## src/rtl/mano_pkg.sv

```systemverilog
// Shared definitions for the Mano-computer timing and control front end.
//   - bus_sel_e : common-bus source select codes
//   - ScW       : default sequence-counter width
//   - T*Idx     : timing-signal indices used by the fetch/interrupt sequencing
//   - onehot3   : 3-to-8 one-hot decode of the opcode field
package mano_pkg;

  localparam int unsigned ScW = 4;

  typedef enum logic [2:0] {
    BusNone = 3'd0,
    BusAr   = 3'd1,
    BusPc   = 3'd2,
    BusDr   = 3'd3,
    BusAc   = 3'd4,
    BusIr   = 3'd5,
    BusTr   = 3'd6,
    BusMem  = 3'd7
  } bus_sel_e;

  localparam int unsigned T0Idx = 0;
  localparam int unsigned T1Idx = 1;
  localparam int unsigned T2Idx = 2;
  localparam int unsigned T3Idx = 3;

  function automatic logic [7:0] onehot3(input logic [2:0] op);
    return 8'b1 << op;
  endfunction

endpackage

```

## src/rtl/seq_counter.sv

```systemverilog
// Sequence counter with increment and synchronous clear, plus one-hot decode.
//   clk_i  : clock, rising edge
//   rst_i  : asynchronous active-high reset (SC <= 0)
//   clr_i  : synchronous clear, wins over inr_i
//   inr_i  : increment (wraps at 2**SC_W-1)
//   sc_o   : counter value
//   t_o    : one-hot decode of sc_o (ungated)
module seq_counter #(
  parameter int unsigned SC_W = 4
) (
  input  logic                 clk_i,
  input  logic                 rst_i,
  input  logic                 clr_i,
  input  logic                 inr_i,
  output logic [SC_W-1:0]      sc_o,
  output logic [2**SC_W-1:0]   t_o
);

  logic [SC_W-1:0] sc_d, sc_q;

  always_comb begin
    sc_d = sc_q;
    if (clr_i) begin
      sc_d = '0;
    end else if (inr_i) begin
      sc_d = sc_q + 1'b1;
    end
  end

  always_ff @(posedge clk_i or posedge rst_i) begin
    if (rst_i) begin
      sc_q <= '0;
    end else begin
      sc_q <= sc_d;
    end
  end

  always_comb begin
    t_o       = '0;
    t_o[sc_q] = 1'b1;
  end

  assign sc_o = sc_q;

endmodule

```

## src/rtl/fetch_decode_ctrl.sv

```systemverilog
// Mano-computer timing and control front end.
// Sequences fetch (R=0) and interrupt cycle (R=1) over T0..T2, then hands T3+ to the
// execute unit, which returns EXEC_DONE to restart fetch.
//   CLK, CLR          : clock, asynchronous active-high reset
//   START, HLT        : set / clear the run flop S (HLT wins)
//   IR, IEN, FGI, FGO : instruction register, interrupt enable, I/O flags
//   EXEC_DONE         : execute unit finished, clears SC while EXEC
//   T, D, I, S, R     : timing one-hot, opcode decode, indirect bit, run, interrupt cycle
//   EXEC              : execute phase (S & SC>=3)
//   BUS_SEL + strobes : register/memory controls, combinational from (S, R, SC)
module fetch_decode_ctrl
  import mano_pkg::*;
#(
  parameter int unsigned SC_W = ScW,
  parameter int unsigned IR_W = 16
) (
  input  logic               CLK,
  input  logic               CLR,
  input  logic               START,
  input  logic               HLT,
  input  logic [IR_W-1:0]    IR,
  input  logic               IEN,
  input  logic               FGI,
  input  logic               FGO,
  input  logic               EXEC_DONE,
  output logic [2**SC_W-1:0] T,
  output logic [7:0]         D,
  output logic               I,
  output logic               S,
  output logic               R,
  output logic               EXEC,
  output logic [2:0]         BUS_SEL,
  output logic               AR_LD,
  output logic               AR_NCLR,
  output logic               PC_INR,
  output logic               PC_NCLR,
  output logic               IR_LD,
  output logic               TR_LD,
  output logic               MEM_RD,
  output logic               MEM_WR,
  output logic               IEN_CLR
);

  logic [SC_W-1:0]      sc;
  logic [2**SC_W-1:0]   t_raw;
  logic                 sc_clr;
  logic                 s_d, s_q, r_d, r_q, i_d, i_q;
  logic [7:0]           d_d, d_q;
  logic                 t0, t1, t2;
  logic                 unused_ir;

  assign unused_ir = ^IR[IR_W-5:0];

  // Timing is only meaningful while running; gating here freezes every strobe when S=0.
  assign t0   = s_q & t_raw[T0Idx];
  assign t1   = s_q & t_raw[T1Idx];
  assign t2   = s_q & t_raw[T2Idx];
  assign EXEC = s_q & (sc >= SC_W'(T3Idx));

  // Interrupt cycle ends at T2; execute ends on EXEC_DONE. Both restart at T0.
  assign sc_clr = (EXEC & EXEC_DONE) | (r_q & t2);

  seq_counter #(
    .SC_W (SC_W)
  ) u_seq_counter (
    .clk_i (CLK),
    .rst_i (CLR),
    .clr_i (sc_clr),
    .inr_i (s_q),
    .sc_o  (sc),
    .t_o   (t_raw)
  );

  always_comb begin
    s_d = s_q;
    if (HLT) begin
      s_d = 1'b0;
    end else if (START) begin
      s_d = 1'b1;
    end

    r_d = r_q;
    if (r_q & t2) begin
      r_d = 1'b0;
    end else if (EXEC & IEN & (FGI | FGO)) begin
      r_d = 1'b1;
    end

    i_d = i_q;
    d_d = d_q;
    if (~r_q & t2) begin
      i_d = IR[IR_W-1];
      d_d = onehot3(IR[IR_W-2 -: 3]);
    end
  end

  always_ff @(posedge CLK or posedge CLR) begin
    if (CLR) begin
      s_q <= 1'b0;
      r_q <= 1'b0;
      i_q <= 1'b0;
      d_q <= '0;
    end else begin
      s_q <= s_d;
      r_q <= r_d;
      i_q <= i_d;
      d_q <= d_d;
    end
  end

  always_comb begin
    BUS_SEL = BusNone;
    AR_LD   = 1'b0;
    AR_NCLR = 1'b1;
    PC_INR  = 1'b0;
    PC_NCLR = 1'b1;
    IR_LD   = 1'b0;
    TR_LD   = 1'b0;
    MEM_RD  = 1'b0;
    MEM_WR  = 1'b0;
    IEN_CLR = 1'b0;
    if (!r_q) begin
      if (t0) begin
        BUS_SEL = BusPc;
        AR_LD   = 1'b1;
      end else if (t1) begin
        BUS_SEL = BusMem;
        MEM_RD  = 1'b1;
        IR_LD   = 1'b1;
        PC_INR  = 1'b1;
      end else if (t2) begin
        BUS_SEL = BusIr;
        AR_LD   = 1'b1;
      end
    end else begin
      // Save return address at M[0], then jump to 1.
      if (t0) begin
        AR_NCLR = 1'b0;
        BUS_SEL = BusPc;
        TR_LD   = 1'b1;
      end else if (t1) begin
        BUS_SEL = BusTr;
        MEM_WR  = 1'b1;
        PC_NCLR = 1'b0;
      end else if (t2) begin
        PC_INR  = 1'b1;
        IEN_CLR = 1'b1;
      end
    end
  end

  assign T = s_q ? t_raw : '0;
  assign D = d_q;
  assign I = i_q;
  assign S = s_q;
  assign R = r_q;

endmodule

```

## config.mk

```make
export PLATFORM = ihp-sg13g2
export DESIGN_NAME = fetch_decode_ctrl
export DESIGN_NICKNAME = d
export VERILOG_FILES = /design/src/rtl/mano_pkg.sv /design/src/rtl/seq_counter.sv /design/src/rtl/fetch_decode_ctrl.sv
export SDC_FILE = /design/constraint.sdc
export NUM_CORES = 1
export LEC_CHECK = 0
export CAP_MARGIN = 10
export CORE_MARGIN = 20
export CORE_UTILIZATION = 45
export CTS_CLUSTER_SIZE = 5
export DETAILED_ROUTE_END_ITERATION = 8
export DONT_BUFFER_PORTS = 1
export GPL_TIMING_DRIVEN = 0
export SLEW_MARGIN = 5
export SYNTH_ARGS = -nofsm -noshare
export SYNTH_HDL_FRONTEND = slang
export SYNTH_HIERARCHICAL = 1
export SYNTH_SLANG_ARGS = --single-unit
```

## constraint.sdc

```tcl
create_clock -name CLK -period 1.5 [get_ports CLK]
set_clock_uncertainty 0.1 [all_clocks]
set_input_delay 0.3 -clock CLK [delete_from_list [all_inputs] [get_ports CLK]]
set_output_delay 0.3 -clock CLK [all_outputs]
set_load 0.005 [all_outputs]
```

[Yosys cells after proc, flatten, opt, wreduce, memory -nomap -nowiden]
Index checks and enable logic that the tools add are counted.
Cells by class
  magnitude comparators: 3
  bitwise operators: 12
  shifts and indexed selects: 1
  reduce and logical (&&, ||, !) cells: 4
  multiplexer cells: 33
  add/subtract/negate cells: 1
Operators by type and width (number)
  1-bit two-way mux: 23
  3-bit two-way mux: 6
  16-bit two-way mux: 1
  1-bit bitwise AND: 9
  4-bit two-way mux: 2
  1-bit by 3-bit << shifter with 8-bit output, first input constant: 1
  2-bit nonzero test: 3
  4-bit by 5-bit < comparator with 1-bit output, second input constant: 1
  4-bit by 1-bit adder with 4-bit output, second input constant: 1
  1-bit demux with 4-bit select: 1
  4-bit by 1-bit greater-or-equal comparator with 1-bit output, second input constant: 1
  4-bit by 2-bit greater-or-equal comparator with 1-bit output, second input constant: 1
  1-bit OR: 2
  1-bit logical AND: 1
  1-bit NOT: 1
Word-level totals
  register bits: 15
  output and inout port bits: 40
  input bits: 24
  word-level logic and storage cells: 59

[Logic depth before layout (Yosys ltp)]
Gate-level depths: netlist of run 1.
  word-level depth: 9
  gate-level depth with buffers: 8
  depth with buffers taken out: 5

[By module]
Netlist of run 1, hierarchy kept.
By module, submodules not included
  fetch_decode_ctrl: area each 1270.1 um2, instances 1, sequential area each 538.9 um2, cells each 92
  seq_counter: area each 589.7 um2, instances 1, sequential area each 196.0 um2, cells each 41

[Worst setup path after synthesis of run 1]
Ideal clock, no wire load.
  path type: register -> output
  from: reg u_seq_counter.sc_q[0] (netlist: u_seq_counter/sc_o[0])
  to: out MEM_RD
  required time: 1.100 ns
  data arrival time: 1.026 ns
  cell stages (with the launch flop): 7
  buffers on the path: 2
  setup slack: 0.074 ns
  cells stage by stage: dfrbpq_1 > buf_8 > nand2b_1 > nor3_1 > nand2_1 > nor3_1 > buf_1
Between the ends
  longest elaborated chain between the ends: 8
  elaborated cells on any way between the ends: 10
  classes of those cells: order compare: 2; mux: 5; bitwise: 2; reduce/logical: 1
Ends and longest elaborated chain
  start, declared: RTL line seq_counter.sv:19  | logic [SC_W-1:0] sc_d, sc_q;
  start signal, assigned: RTL line seq_counter.sv:32  | sc_q <= '0;
  start signal, assigned: RTL line seq_counter.sv:34  | sc_q <= sc_d;
  4-bit by 5-bit < comparator with 1-bit output (implied by the code) / 4-bit by 1-bit greater-or-equal comparator with 1-bit output (equally long branches): RTL line seq_counter.sv:40  | t_o[sc_q] = 1'b1;
  1-bit logical AND (implied by the code): RTL line seq_counter.sv:40
  1-bit two-way mux (implied by the code): RTL line seq_counter.sv:40
  1-bit demux with 4-bit select (*): RTL line seq_counter.sv:40
  named net t_raw[1]: RTL line fetch_decode_ctrl.sv:45  | logic [2**SC_W-1:0] t_raw;
  1-bit bitwise AND (*): RTL line fetch_decode_ctrl.sv:56  | assign t1 = s_q & t_raw[T1Idx];
  1-bit two-way mux (*) (3 in a row)
  end, declared: RTL line fetch_decode_ctrl.sv:39  | output logic MEM_RD,
The timed path passes the listed nets; every way through them passes the cells marked *.

[Worst setup path in the final report of run 1]
  from: reg u_seq_counter.sc_q[0] (netlist: u_seq_counter/sc_o[0])
  to: out AR_LD
Between the ends
  elaborated cells on any way between the ends: 12
  classes of those cells: order compare: 2; mux: 6; bitwise: 3; reduce/logical: 1
RTL lines
  4-bit by 5-bit < comparator with 1-bit output (implied by the code) / 4-bit by 1-bit greater-or-equal comparator with 1-bit output (equally long branches): RTL line seq_counter.sv:40
  1-bit logical AND (implied by the code): RTL line seq_counter.sv:40
  1-bit two-way mux (implied by the code): RTL line seq_counter.sv:40
  1-bit demux with 4-bit select (*): RTL line seq_counter.sv:40
  named net t_raw[0]: RTL line fetch_decode_ctrl.sv:45
  1-bit bitwise AND (*): RTL line fetch_decode_ctrl.sv:55  | assign t0 = s_q & t_raw[T0Idx];
  1-bit two-way mux (*): RTL line fetch_decode_ctrl.sv:123  | if (t0) begin
  1-bit two-way mux (*): RTL line fetch_decode_ctrl.sv:122  | if (!r_q) begin
  end, declared: RTL line fetch_decode_ctrl.sv:33  | output logic AR_LD,
Marks and branches as above.

==> impl_metrics.csv, run 1 <==
group,metric,value,unit
clock_network,cts_made_buffers,5,
critical_path,reg2reg_to,"D[0]",
placement,gp_congestion,0.544,
detailed_routing,drc,0,
floorplanning,die_y,104,microns
final_layout,antenna_cells,0,
power,power,1.73,mW
final_layout,nNetsFinal,181,
synthesis,synth_cells,133,
synthesis,synth_comb_area_leader,"simple AND/OR/NAND/NOR gates",
synthesis,synth_top_area_share,39.5,%
synthesis,synth_compound_area_share,8.29,%
critical_path,crit_type,"reg2out",
flow_run,max-cap-violations,0,
timing,max_slew_margin,91.2,%
synthesis,synthMuxAreaShare,0.976,%
synthesis,syn_area,1860,sq um
placement,place_area,1920,sq um
timing,finalHoldViolations,0,
final_layout,areaGrowthSynthToFinish,15.9,%
critical_path,worst-endpoint-arrival,1040,ps
critical_path,path_max_fanout,8,
timing,min_period_over_period,95.8,%
floorplanning,nWellTaps,0,
critical_path,reg2regPathDepth,9,
clock_network,clock_latency,170,ps
global_route,antenna_found_initial,0,
synthesis,synth_area_per_cell,14.0,sq um
clock_network,cts.sinks,15,
detailed_routing,wl_per_cell,27.2,microns
detailed_routing,ant_nets,0,
power,p_leak,116,nW
detailed_routing,vias,942,
synthesis,synthTopCellsByArea,"dfrbpq_1, nor2_1, and2_1, nand2_1, nor3_1",
global_route,grt_max_degree,10,
critical_path,cp-start-kind,"flip-flop",
hold_path,min_from,"HLT",
placement,portBuffers,0,
final_layout,layout_common_cells,"nor2_1, and2_1, inv_1",
detailed_routing,top_layer,"Metal4",
final_layout,layout_commonest_cell,"nor2_1",
timing,tns,0,ps
timing,whs,75.9,ps
detailed_routing,wl,4240,microns
global_route,gr-usage-all-layers,5.39,%
clock_network,cts-root-buf,"buf_2",
critical_path,crit_required,1100,ps
critical_path,r2r_start,"u_seq_counter/sc_o[2]",
final_layout,drive_gt1_share,22.4,%
timing,drv_fanout,0,
global_route,grt_pass1_wl,6330,microns
status,outcome,"finished, final reports clean",
detailed_routing,avgViaCountPerCell,6.04,
global_route,grt_pass1_vias,928,
clock_network,clk_path_buf_depth,2,
timing,slew_viol_final,0,
detailed_routing,metal3_length,1860,microns
clock_network,path_clk_slew,50,ps
global_route,grt_overflow,0,
final_layout,finalInstanceArea,2160,sq um
clock_network,htree_levels,2,
floorplanning,io_pins,64,
synthesis,ys.flop_type,"dfrbpq_1",
synthesis,ys_types,23,
timing,finalCriticalPeriod,1440,ps
floorplanning,die-width,104,microns
hold_path,holdCritPathClass,"in2reg",
synthesis,synthSimpleGateAreaFrac,35.6,%
detailed_routing,dr.pass1.iters,3,
clock_network,holdBufCountCts,0,
clock_network,tritoncts,"built",
floorplanning,num_rows,16,
critical_path,cp-end-kind,"output port",
synthesis,syn_nets,157,
floorplanning,die-area,10900,sq um
timing,tightest_slew,221,ps
timing,setup_viol,0,
power,ir_worst_vdd,6.69,mV
floorplanning,start_util,48.2,%
timing,timing.fmax,696,MHz
synthesis,synth-seq-cells,15,
placement,dp_hpwl,3330,microns
synthesis,ys_warn_count,4,
hold_path,hold_depth,1,
critical_path,cp-startpoint,"u_seq_counter/sc_o[0]",
synthesis,synthXorXnorAreaFrac,3.12,%
floorplanning,core-area,3860,sq um
detailed_routing,wl_metal4,27,microns
hold_path,hold_end,"S",
power,p_per_area,803,nW/um^2
synthesis,yosysSeqAreaShare,39.5,%
detailed_routing,drt_iter0_markers,49,
detailed_routing,drt-metal2-wl,2350,microns
synthesis,yosysTopAreaCell,"dfrbpq_1",
critical_path,r2r_setup_slack,90,ps
[cell families after synthesis]
group,count (synthesis)
DFF,15
xor gates and xnor gates,4
buffers and inverters,21
and+or+nand+nor,77
muxes,1
AOI/OAI and AO/OA,15
[critical path, stage by stage, from the launching register on]
cell	delay, ps
dfrbpq_2	230
buf_16	90
nor4_2	230
nand2_2	130
o21ai_1	60
and2_1	120
[flip-flops by register name, indices dropped and copies added (netlist names)]
signal	flops
S	1
D	8
R	1
u_seq_counter/sc_o	4
I	1
[synthesized netlist by cell type, types with 5 or more instances]
master    instances
dfrbpq_1         15
nor4_1            6
nand3_1           5
nand2b_1          7
inv_1            13
nor3_1            9
nor2_1           19
nand2_1          12
o21ai_1           8
and2_1           15
a21o_1            5
[area by class of cell]
class | instances | area, sq um
multi-input cells | 97 | 962
flip-flops and latches | 15 | 742
repair buffers | 20 | 259
inverters | 13 | 70.8
clock inverters | 1 | 5.44
clock buffers | 5 | 45.4
fillers | 234 | 1710
plain buffers | 5 | 70.8
[layer usage]
metal   vias to the layer above  global-route usage, %
Metal1                      494                      -
Metal2                      440                   14.1
Metal5                        -                      0
Metal3                        8                   8.24
Metal4                        0                      0
[power by group]
group | internal, mW | switching, mW
Combinational | 0.352 | 0.328
Clock | 0.0677 | 0.0844
Sequential | 0.780 | 0.119
Total | 1.20 | 0.531
[stage by stage]
stage                     std cells  setup slack, ps  utilization [%]
final                           156             63.5             55.8
after global routing            156            -7.40             55.8
after CTS                       154             1.19             55.5
after detailed placement        141             -336             49.7
after global placement          133             -118             48.2
after floorplan                 133             73.8                -
[repair_timing]
item                       CTS  global route
setup endpoints to repair   37            23
setup buffers                7             5
pin swaps                    6             7
gates resized for setup     27             9
[how the worst max path moves through the flow]
stage | to | cells past startpoint
3_5_place_dp | MEM_RD | 7
3_3_place_gp | MEM_RD | 6
2_1_floorplan | MEM_RD | 6
5_1_grt | PC_INR | 6
6_report | AR_LD | 5
4_1_cts | AR_NCLR | 6
(Power assumes the default switching activity.)
==> run 2: changes to the inputs <==
--- a/config.mk
+++ b/config.mk
@@ -12,7 +12,8 @@
 export DETAILED_ROUTE_END_ITERATION = 8
 export DONT_BUFFER_PORTS = 1
 export GPL_TIMING_DRIVEN = 0
-export SLEW_MARGIN = 5
+export PLACE_DENSITY_LB_ADDON = 0.25
+export REMOVE_ABC_BUFFERS = 1
 export SYNTH_ARGS = -nofsm -noshare
 export SYNTH_HDL_FRONTEND = slang
 export SYNTH_HIERARCHICAL = 1
==> impl_metrics.csv, run 2 (synthesized netlist as in run 1, its figures left out) <==
group,metric,value,unit
status,outcome,"finished, final reports clean",
power,clkPwrFrac,9.4,%
critical_path,crit_path_frequent_cell,"buf_1",
timing,setup_viol,0,
detailed_routing,wl,4020,microns
floorplanning,die-width,104,microns
floorplanning,num_rows,16,
detailed_routing,wl_per_cell,26.8,microns
critical_path,slowest_stage,"dfrbpq_2",
timing,finalHoldViolations,0,
final_layout,layout_commonest_cell,"nor2_1",
hold_path,holdCritPathClass,"in2reg",
final_layout,fill_cells,238,
timing,min_period_over_period,95.6,%
flow_run,max-cap-violations,0,
global_route,gr-usage-all-layers,5.07,%
timing,max_slew_margin,91.1,%
global_route,grt_max_degree,10,
clock_network,cts.sinks,15,
detailed_routing,avgViaCountPerCell,6.01,
floorplanning,die_y,104,microns
power,power_switching_share,31.1,%
power,p_per_area,811,nW/um^2
floorplanning,start_util,48.2,%
final_layout,layout_common_cells,"nor2_1, and2_1, inv_1",
detailed_routing,ant_nets,0,
timing,tightest_slew,223,ps
clock_network,cts_made_buffers,5,
clock_network,tritoncts,"built",
timing,setup_ws,66.6,ps
critical_path,max_stage_delay,210,ps
timing,rsz0062_at_grt,"false",
placement,portBuffers,0,
timing,timing.fmax,698,MHz
critical_path,crit_type,"reg2out",
floorplanning,die-area,10900,sq um
timing,drv_fanout,0,
placement,dp_hpwl,3180,microns
timing,slew_viol_final,0,
global_route,grt_overflow,0,
clock_network,cts-root-buf,"buf_2",
timing,tns,0,ps
clock_network,htree_levels,2,
critical_path,path_cells,"buf_4 > nor4_2 > buf_2 > buf_1 > buf_1 > nor3_2",
power,p_int,1.12,mW
critical_path,worst-endpoint-arrival,1030,ps
global_route,grt_pass1_wl,5950,microns
clock_network,clk_path_buf_depth,2,
timing,finalCriticalPeriod,1430,ps
power,p_leak,123,nW
final_layout,drive_gt1_share,18.0,%
detailed_routing,dr.pass1.iters,4,
floorplanning,core-area,3860,sq um
floorplanning,nWellTaps,0,
detailed_routing,drt-metal2-wl,2430,microns
final_layout,antenna_cells,0,
critical_path,cp-start-kind,"flip-flop",
detailed_routing,metal3_length,1520,microns
final_layout,nNetsFinal,175,
power,seq_power_share,53.6,%
power,power.net_switching,0.506,mW
critical_path,path_max_fanout,8,
clock_network,path_clk_slew,60,ps
detailed_routing,drc,0,
power,ir_worst_vdd,5.48,mV
critical_path,cp-end-kind,"output port",
final_layout,areaGrowthSynthToFinish,7.90,%
detailed_routing,vias,901,
detailed_routing,drt_iter0_markers,35,
global_route,antenna_found_initial,0,
critical_path,crit_required,1100,ps
placement,gp_congestion,0.529,
final_layout,largest_reg_flops,8,
clock_network,clock_latency,180,ps
global_route,grt_pass1_vias,873,
floorplanning,io_pins,64,
clock_network,holdBufCountCts,0,
critical_path,path_buf_inv,4,
placement,pre_cts_slack,-148,ps
detailed_routing,wl_metal4,69,microns
power,power_frac_comb,37.0,%
critical_path,crit_family,"buffers and inverters",
-- run 2: layout make-up --
cell class | count | area (sq um) | area share (%)
clock buffer | 5 | 45.4 | 2.26
multi-input combinational | 97 | 958 | 47.7
timing repair buffer | 19 | 189 | 9.40
inverter | 13 | 70.8 | 3.53
clock inverter | 1 | 5.44 | 0.271
sequential | 15 | 738 | 36.8
-- run 2: timing repair --
item | CTS | global route
resized for setup | 9 | 18
pin swaps | 3 | 5
gates cloned | 0 | 0
endpoints found under the setup margin | 22 | 14
setup buffers | 5 | 2
-- run 2: power by group through the flow --
stage                     registers, mW  logic [mW]  clock network (mW)
after floorplan                   0.880       0.301                   0
after global placement            0.934       0.353                   0
after detailed placement          0.877       0.458                   0
after CTS                         0.869       0.526               0.159
after global routing              0.895       0.661               0.178
final                             0.872       0.602               0.154
-- run 2: worst reg2reg max path, stage by stage, from the launching register on --
cell	delay, ps
dfrbpq_1	190
nand2b_2	140
nor3_2	150
nand3b_1	130
buf_2	140
buf_1	140
nor4_1	130
a21o_1	100
-- run 2: worst paths after layout --
check                                 startpoint               endpoint  slack [ps]  cells past startpoint
max in group asynchronous                    CLR                   D[0]         780                      2
max reg2reg                u_seq_counter/sc_o[2]                   D[5]         160                      7
min reg2reg                                 D[7]                   D[7]         200                      2
min                                          HLT                      S          70                      1
min in group asynchronous                    CLR  u_seq_counter/sc_o[3]         220                      1
max                        u_seq_counter/sc_o[1]                 MEM_RD          70                      6
-- run 2: routing by layer --
metal / vias up / track usage, % / part of all wire (%)
Metal1: 475 / - / -
Metal2: 407 / 14.4 / 60
Metal3: 19 / 6.90 / 38
Metal4: 0 / 0 / 1.7
Metal5: - / 0 / 0
-- run 2: metrics by stage --
stage / power [mW] / utilization (%) / hold slack, ps / instances / area [sq um]
floorplan: 1.18 / - / 170 / 125 / 1700
global placement: 1.29 / 44.0 / 195 / 125 / 1700
CTS: 1.55 / 49.6 / 62.1 / 148 / 1920
finish: 1.63 / 52.0 / 65.6 / 150 / 2010
global route: 1.73 / 52.0 / 44.2 / 150 / 2010
detailed placement: 1.33 / 46.2 / 199 / 137 / 1790
==> run 3: changes to the inputs <==
--- a/config.mk
+++ b/config.mk
@@ -5,15 +5,17 @@
 export SDC_FILE = /design/constraint.sdc
 export NUM_CORES = 1
 export LEC_CHECK = 0
+export ABC_AREA = 1
 export CAP_MARGIN = 10
-export CORE_MARGIN = 20
-export CORE_UTILIZATION = 45
+export CORE_AREA = 20 20 83 86
 export CTS_CLUSTER_SIZE = 5
 export DETAILED_ROUTE_END_ITERATION = 8
+export DIE_AREA = 0 0 103 106
 export DONT_BUFFER_PORTS = 1
 export GPL_TIMING_DRIVEN = 0
 export PLACE_DENSITY_LB_ADDON = 0.25
 export REMOVE_ABC_BUFFERS = 1
+export SETUP_SLACK_MARGIN = 0.3
 export SYNTH_ARGS = -nofsm -noshare
 export SYNTH_HDL_FRONTEND = slang
 export SYNTH_HIERARCHICAL = 1
==> impl_metrics.csv, run 3 <==
group,metric,value,unit
final_layout,fill_cells,195,
placement,pre_cts_slack,7.23,ps
critical_path,path_cells,"buf_8 > nand2_2 > nor2_2 > nand2_2 > buf_1 > buf_1 > buf_1 > buf_2 > nor2_1 > nand2b_2 > nor2_2 > nor2_2 > nor2b_1 > nor2_2",
global_route,grt_pass1_wl,6990,microns
status,outcome,"finished, final reports clean",
clock_network,cts-root-buf,"buf_2",
floorplanning,die_y,106,microns
floorplanning,nWellTaps,0,
synthesis,ys_warn_count,4,
timing,rsz0062_at_grt,"true",
synthesis,synth_top_area_share,38.6,%
critical_path,cp-start-kind,"flip-flop",
detailed_routing,drc,0,
hold_path,hold_end,"S",
critical_path,max_stage_delay,210,ps
timing,slew_viol_final,0,
final_layout,fin_util,67.5,%
timing,setup_ws,50.0,ps
clock_network,clk_path_buf_depth,2,
floorplanning,die-area,10900,sq um
timing,timing.fmax,690,MHz
timing,tightest_slew,229,ps
floorplanning,die-width,103,microns
power,p_per_area,692,nW/um^2
final_layout,areaGrowthSynthToFinish,33.7,%
final_layout,layout_common_cells,"buf_1, nand2_2, nor2_2, nand2_1, inv_1",
critical_path,r2r_setup_slack,50,ps
detailed_routing,wl,4860,microns
detailed_routing,drt_iter0_markers,67,
critical_path,r2r_start,"u_seq_counter/sc_o[1]",
clock_network,htree_levels,2,
detailed_routing,ant_nets,0,
synthesis,yosysTopAreaCell,"dfrbpq_1",
power,power,1.76,mW
final_layout,nNetsFinal,233,
critical_path,reg2regPathDepth,14,
global_route,antenna_found_initial,0,
timing,finalHoldViolations,0,
timing,whs,79.9,ps
timing,min_period_over_period,96.7,%
synthesis,synth_commonest_cells,"nand2_1, inv_1, nor2_1",
critical_path,path_max_fanout,4,
hold_path,holdCritPathClass,"in2reg",
critical_path,cp-end-kind,"flip-flop",
floorplanning,num_rows,16,
detailed_routing,wl_per_cell,23.4,microns
global_route,grt_pass1_vias,1025,
synthesis,synth_area_per_cell,11.7,sq um
hold_path,hold_depth,1,
placement,place_inst,165,
floorplanning,start_util,50.4,%
clock_network,cts_made_buffers,5,
critical_path,worst-endpoint-arrival,1410,ps
final_layout,antenna_cells,0,
timing,drv_fanout,0,
critical_path,reg2reg_to,"u_seq_counter/sc_o[3]",
synthesis,ys_types,18,
synthesis,yosysSeqAreaShare,38.6,%
detailed_routing,avgViaCountPerCell,5.43,
final_layout,drive_gt1_share,43.3,%
final_layout,layout_commonest_cell,"buf_1",
clock_network,clock_latency,170,ps
critical_path,crit_required,1460,ps
final_layout,multi_input_area,1030,sq um
global_route,grt_max_degree,9,
timing,max_slew_margin,90.9,%
placement,gp_congestion,0.563,
power,ir_worst_vdd,9.40,mV
clock_network,cts.sinks,15,
floorplanning,core-area,3770,sq um
placement,portBuffers,0,
flow_run,max-cap-violations,0,
clock_network,holdBufCountCts,0,
critical_path,slowest_stage,"dfrbpq_2",
critical_path,crit_path_frequent_cell,"nor2_2",
synthesis,synth.most_common_cell,"nand2_1",
power,p_leak,94.6,nW
timing,finalCriticalPeriod,1450,ps
synthesis,synthTopCellsByArea,"dfrbpq_1, nand2_1, nor2_1, inv_1, nand3_1",
final_layout,regArea,744,sq um
synthesis,synth_cells,162,
clock_network,tritoncts,"built",
timing,setup_viol,0,
synthesis,synth-seq-cells,15,
clock_network,path_clk_slew,50,ps
final_layout,instances_no_fill,208,
placement,dp_hpwl,3210,microns
synthesis,ys.flop_type,"dfrbpq_1",
detailed_routing,vias,1129,
synthesis,syn_area,1900,sq um
floorplanning,io_pins,64,
final_layout,largest_reg_flops,8,
detailed_routing,dr.pass1.iters,4,
global_route,grt_overflow,0,
critical_path,crit_type,"reg2reg",
global_route,gr-usage-all-layers,5.92,%
hold_path,min_from,"HLT",
==> run 3: layout make-up <==
| cell class | instances | area share (%) |
|---|---|---|
| repair buffers | 45 | 18.6 |
| clock inverters | 1 | 0.214 |
| inverters | 35 | 9.55 |
| clock buffers | 5 | 1.78 |
| multi-input cells | 107 | 40.6 |
| flip-flops and latches | 15 | 29.2 |
==> run 3: worst max path at each step <==
stage / to / start / slack (ps)
floorplan: BUS_SEL[0] / u_seq_counter/sc_o[1] / 220
detailed placement: BUS_SEL[2] / u_seq_counter/sc_o[1] / 7
global route: IEN_CLR / u_seq_counter/sc_o[1] / -40
finish: u_seq_counter/sc_o[3] / u_seq_counter/sc_o[1] / 50
CTS: BUS_SEL[2] / u_seq_counter/sc_o[1] / 100
global placement: BUS_SEL[2] / u_seq_counter/sc_o[1] / 90
==> run 3: logic make-up (layout without fill, tap and decap cells) <==
logic type             after synthesis  count (layout)  synth area share [%]
AO/OA/AOI/OAI                       13              13                  6.20
buffers and inverters               40              86                  15.0
flip-flops                          15              15                  38.6
multiplexers                         1               1                 0.953
AND/OR/NAND/NOR                     93              93                  39.3
==> run 3: power by group <==
group / internal, mW / switching (mW)
Clock: 0.0677 / 0.0829
Sequential: 0.754 / 0.0893
Combinational: 0.332 / 0.435
==> run 3: timing repair <==
| item | in CTS | in global routing |
|---|---|---|
| pin swaps | 14 | 18 |
| setup endpoints to repair | 42 | 41 |
| gates resized for setup | 59 | 32 |
| setup buffers | 25 | 12 |
| endpoints found under the hold margin | 0 | 0 |
==> run 3: routing by layer <==
layer | global-route usage [%] | wire length [microns] | up-vias
Metal2 | 16.0 | 2820 | 528
Metal1 | - | - | 593
Metal3 | 8.79 | 2020 | 8
Metal4 | 0 | 20 | 0
Metal5 | 0 | 0 | -
==> run 3: critical path, delay by kind of cell, from the launching register on <==
family	cells	cell delay (ps)
buf+inv	5	360
flops	1	210
simple gates	9	660
==> run 3: metrics by stage <==
stage / setup TNS [ps] / cell area, sq um
4_1_cts: 0 / 2310
5_1_grt: -133 / 2550
6_report: 0 / 2550
2_1_floorplan: 0 / 1820
3_5_place_dp: 0 / 1880
3_3_place_gp: 0 / 1820
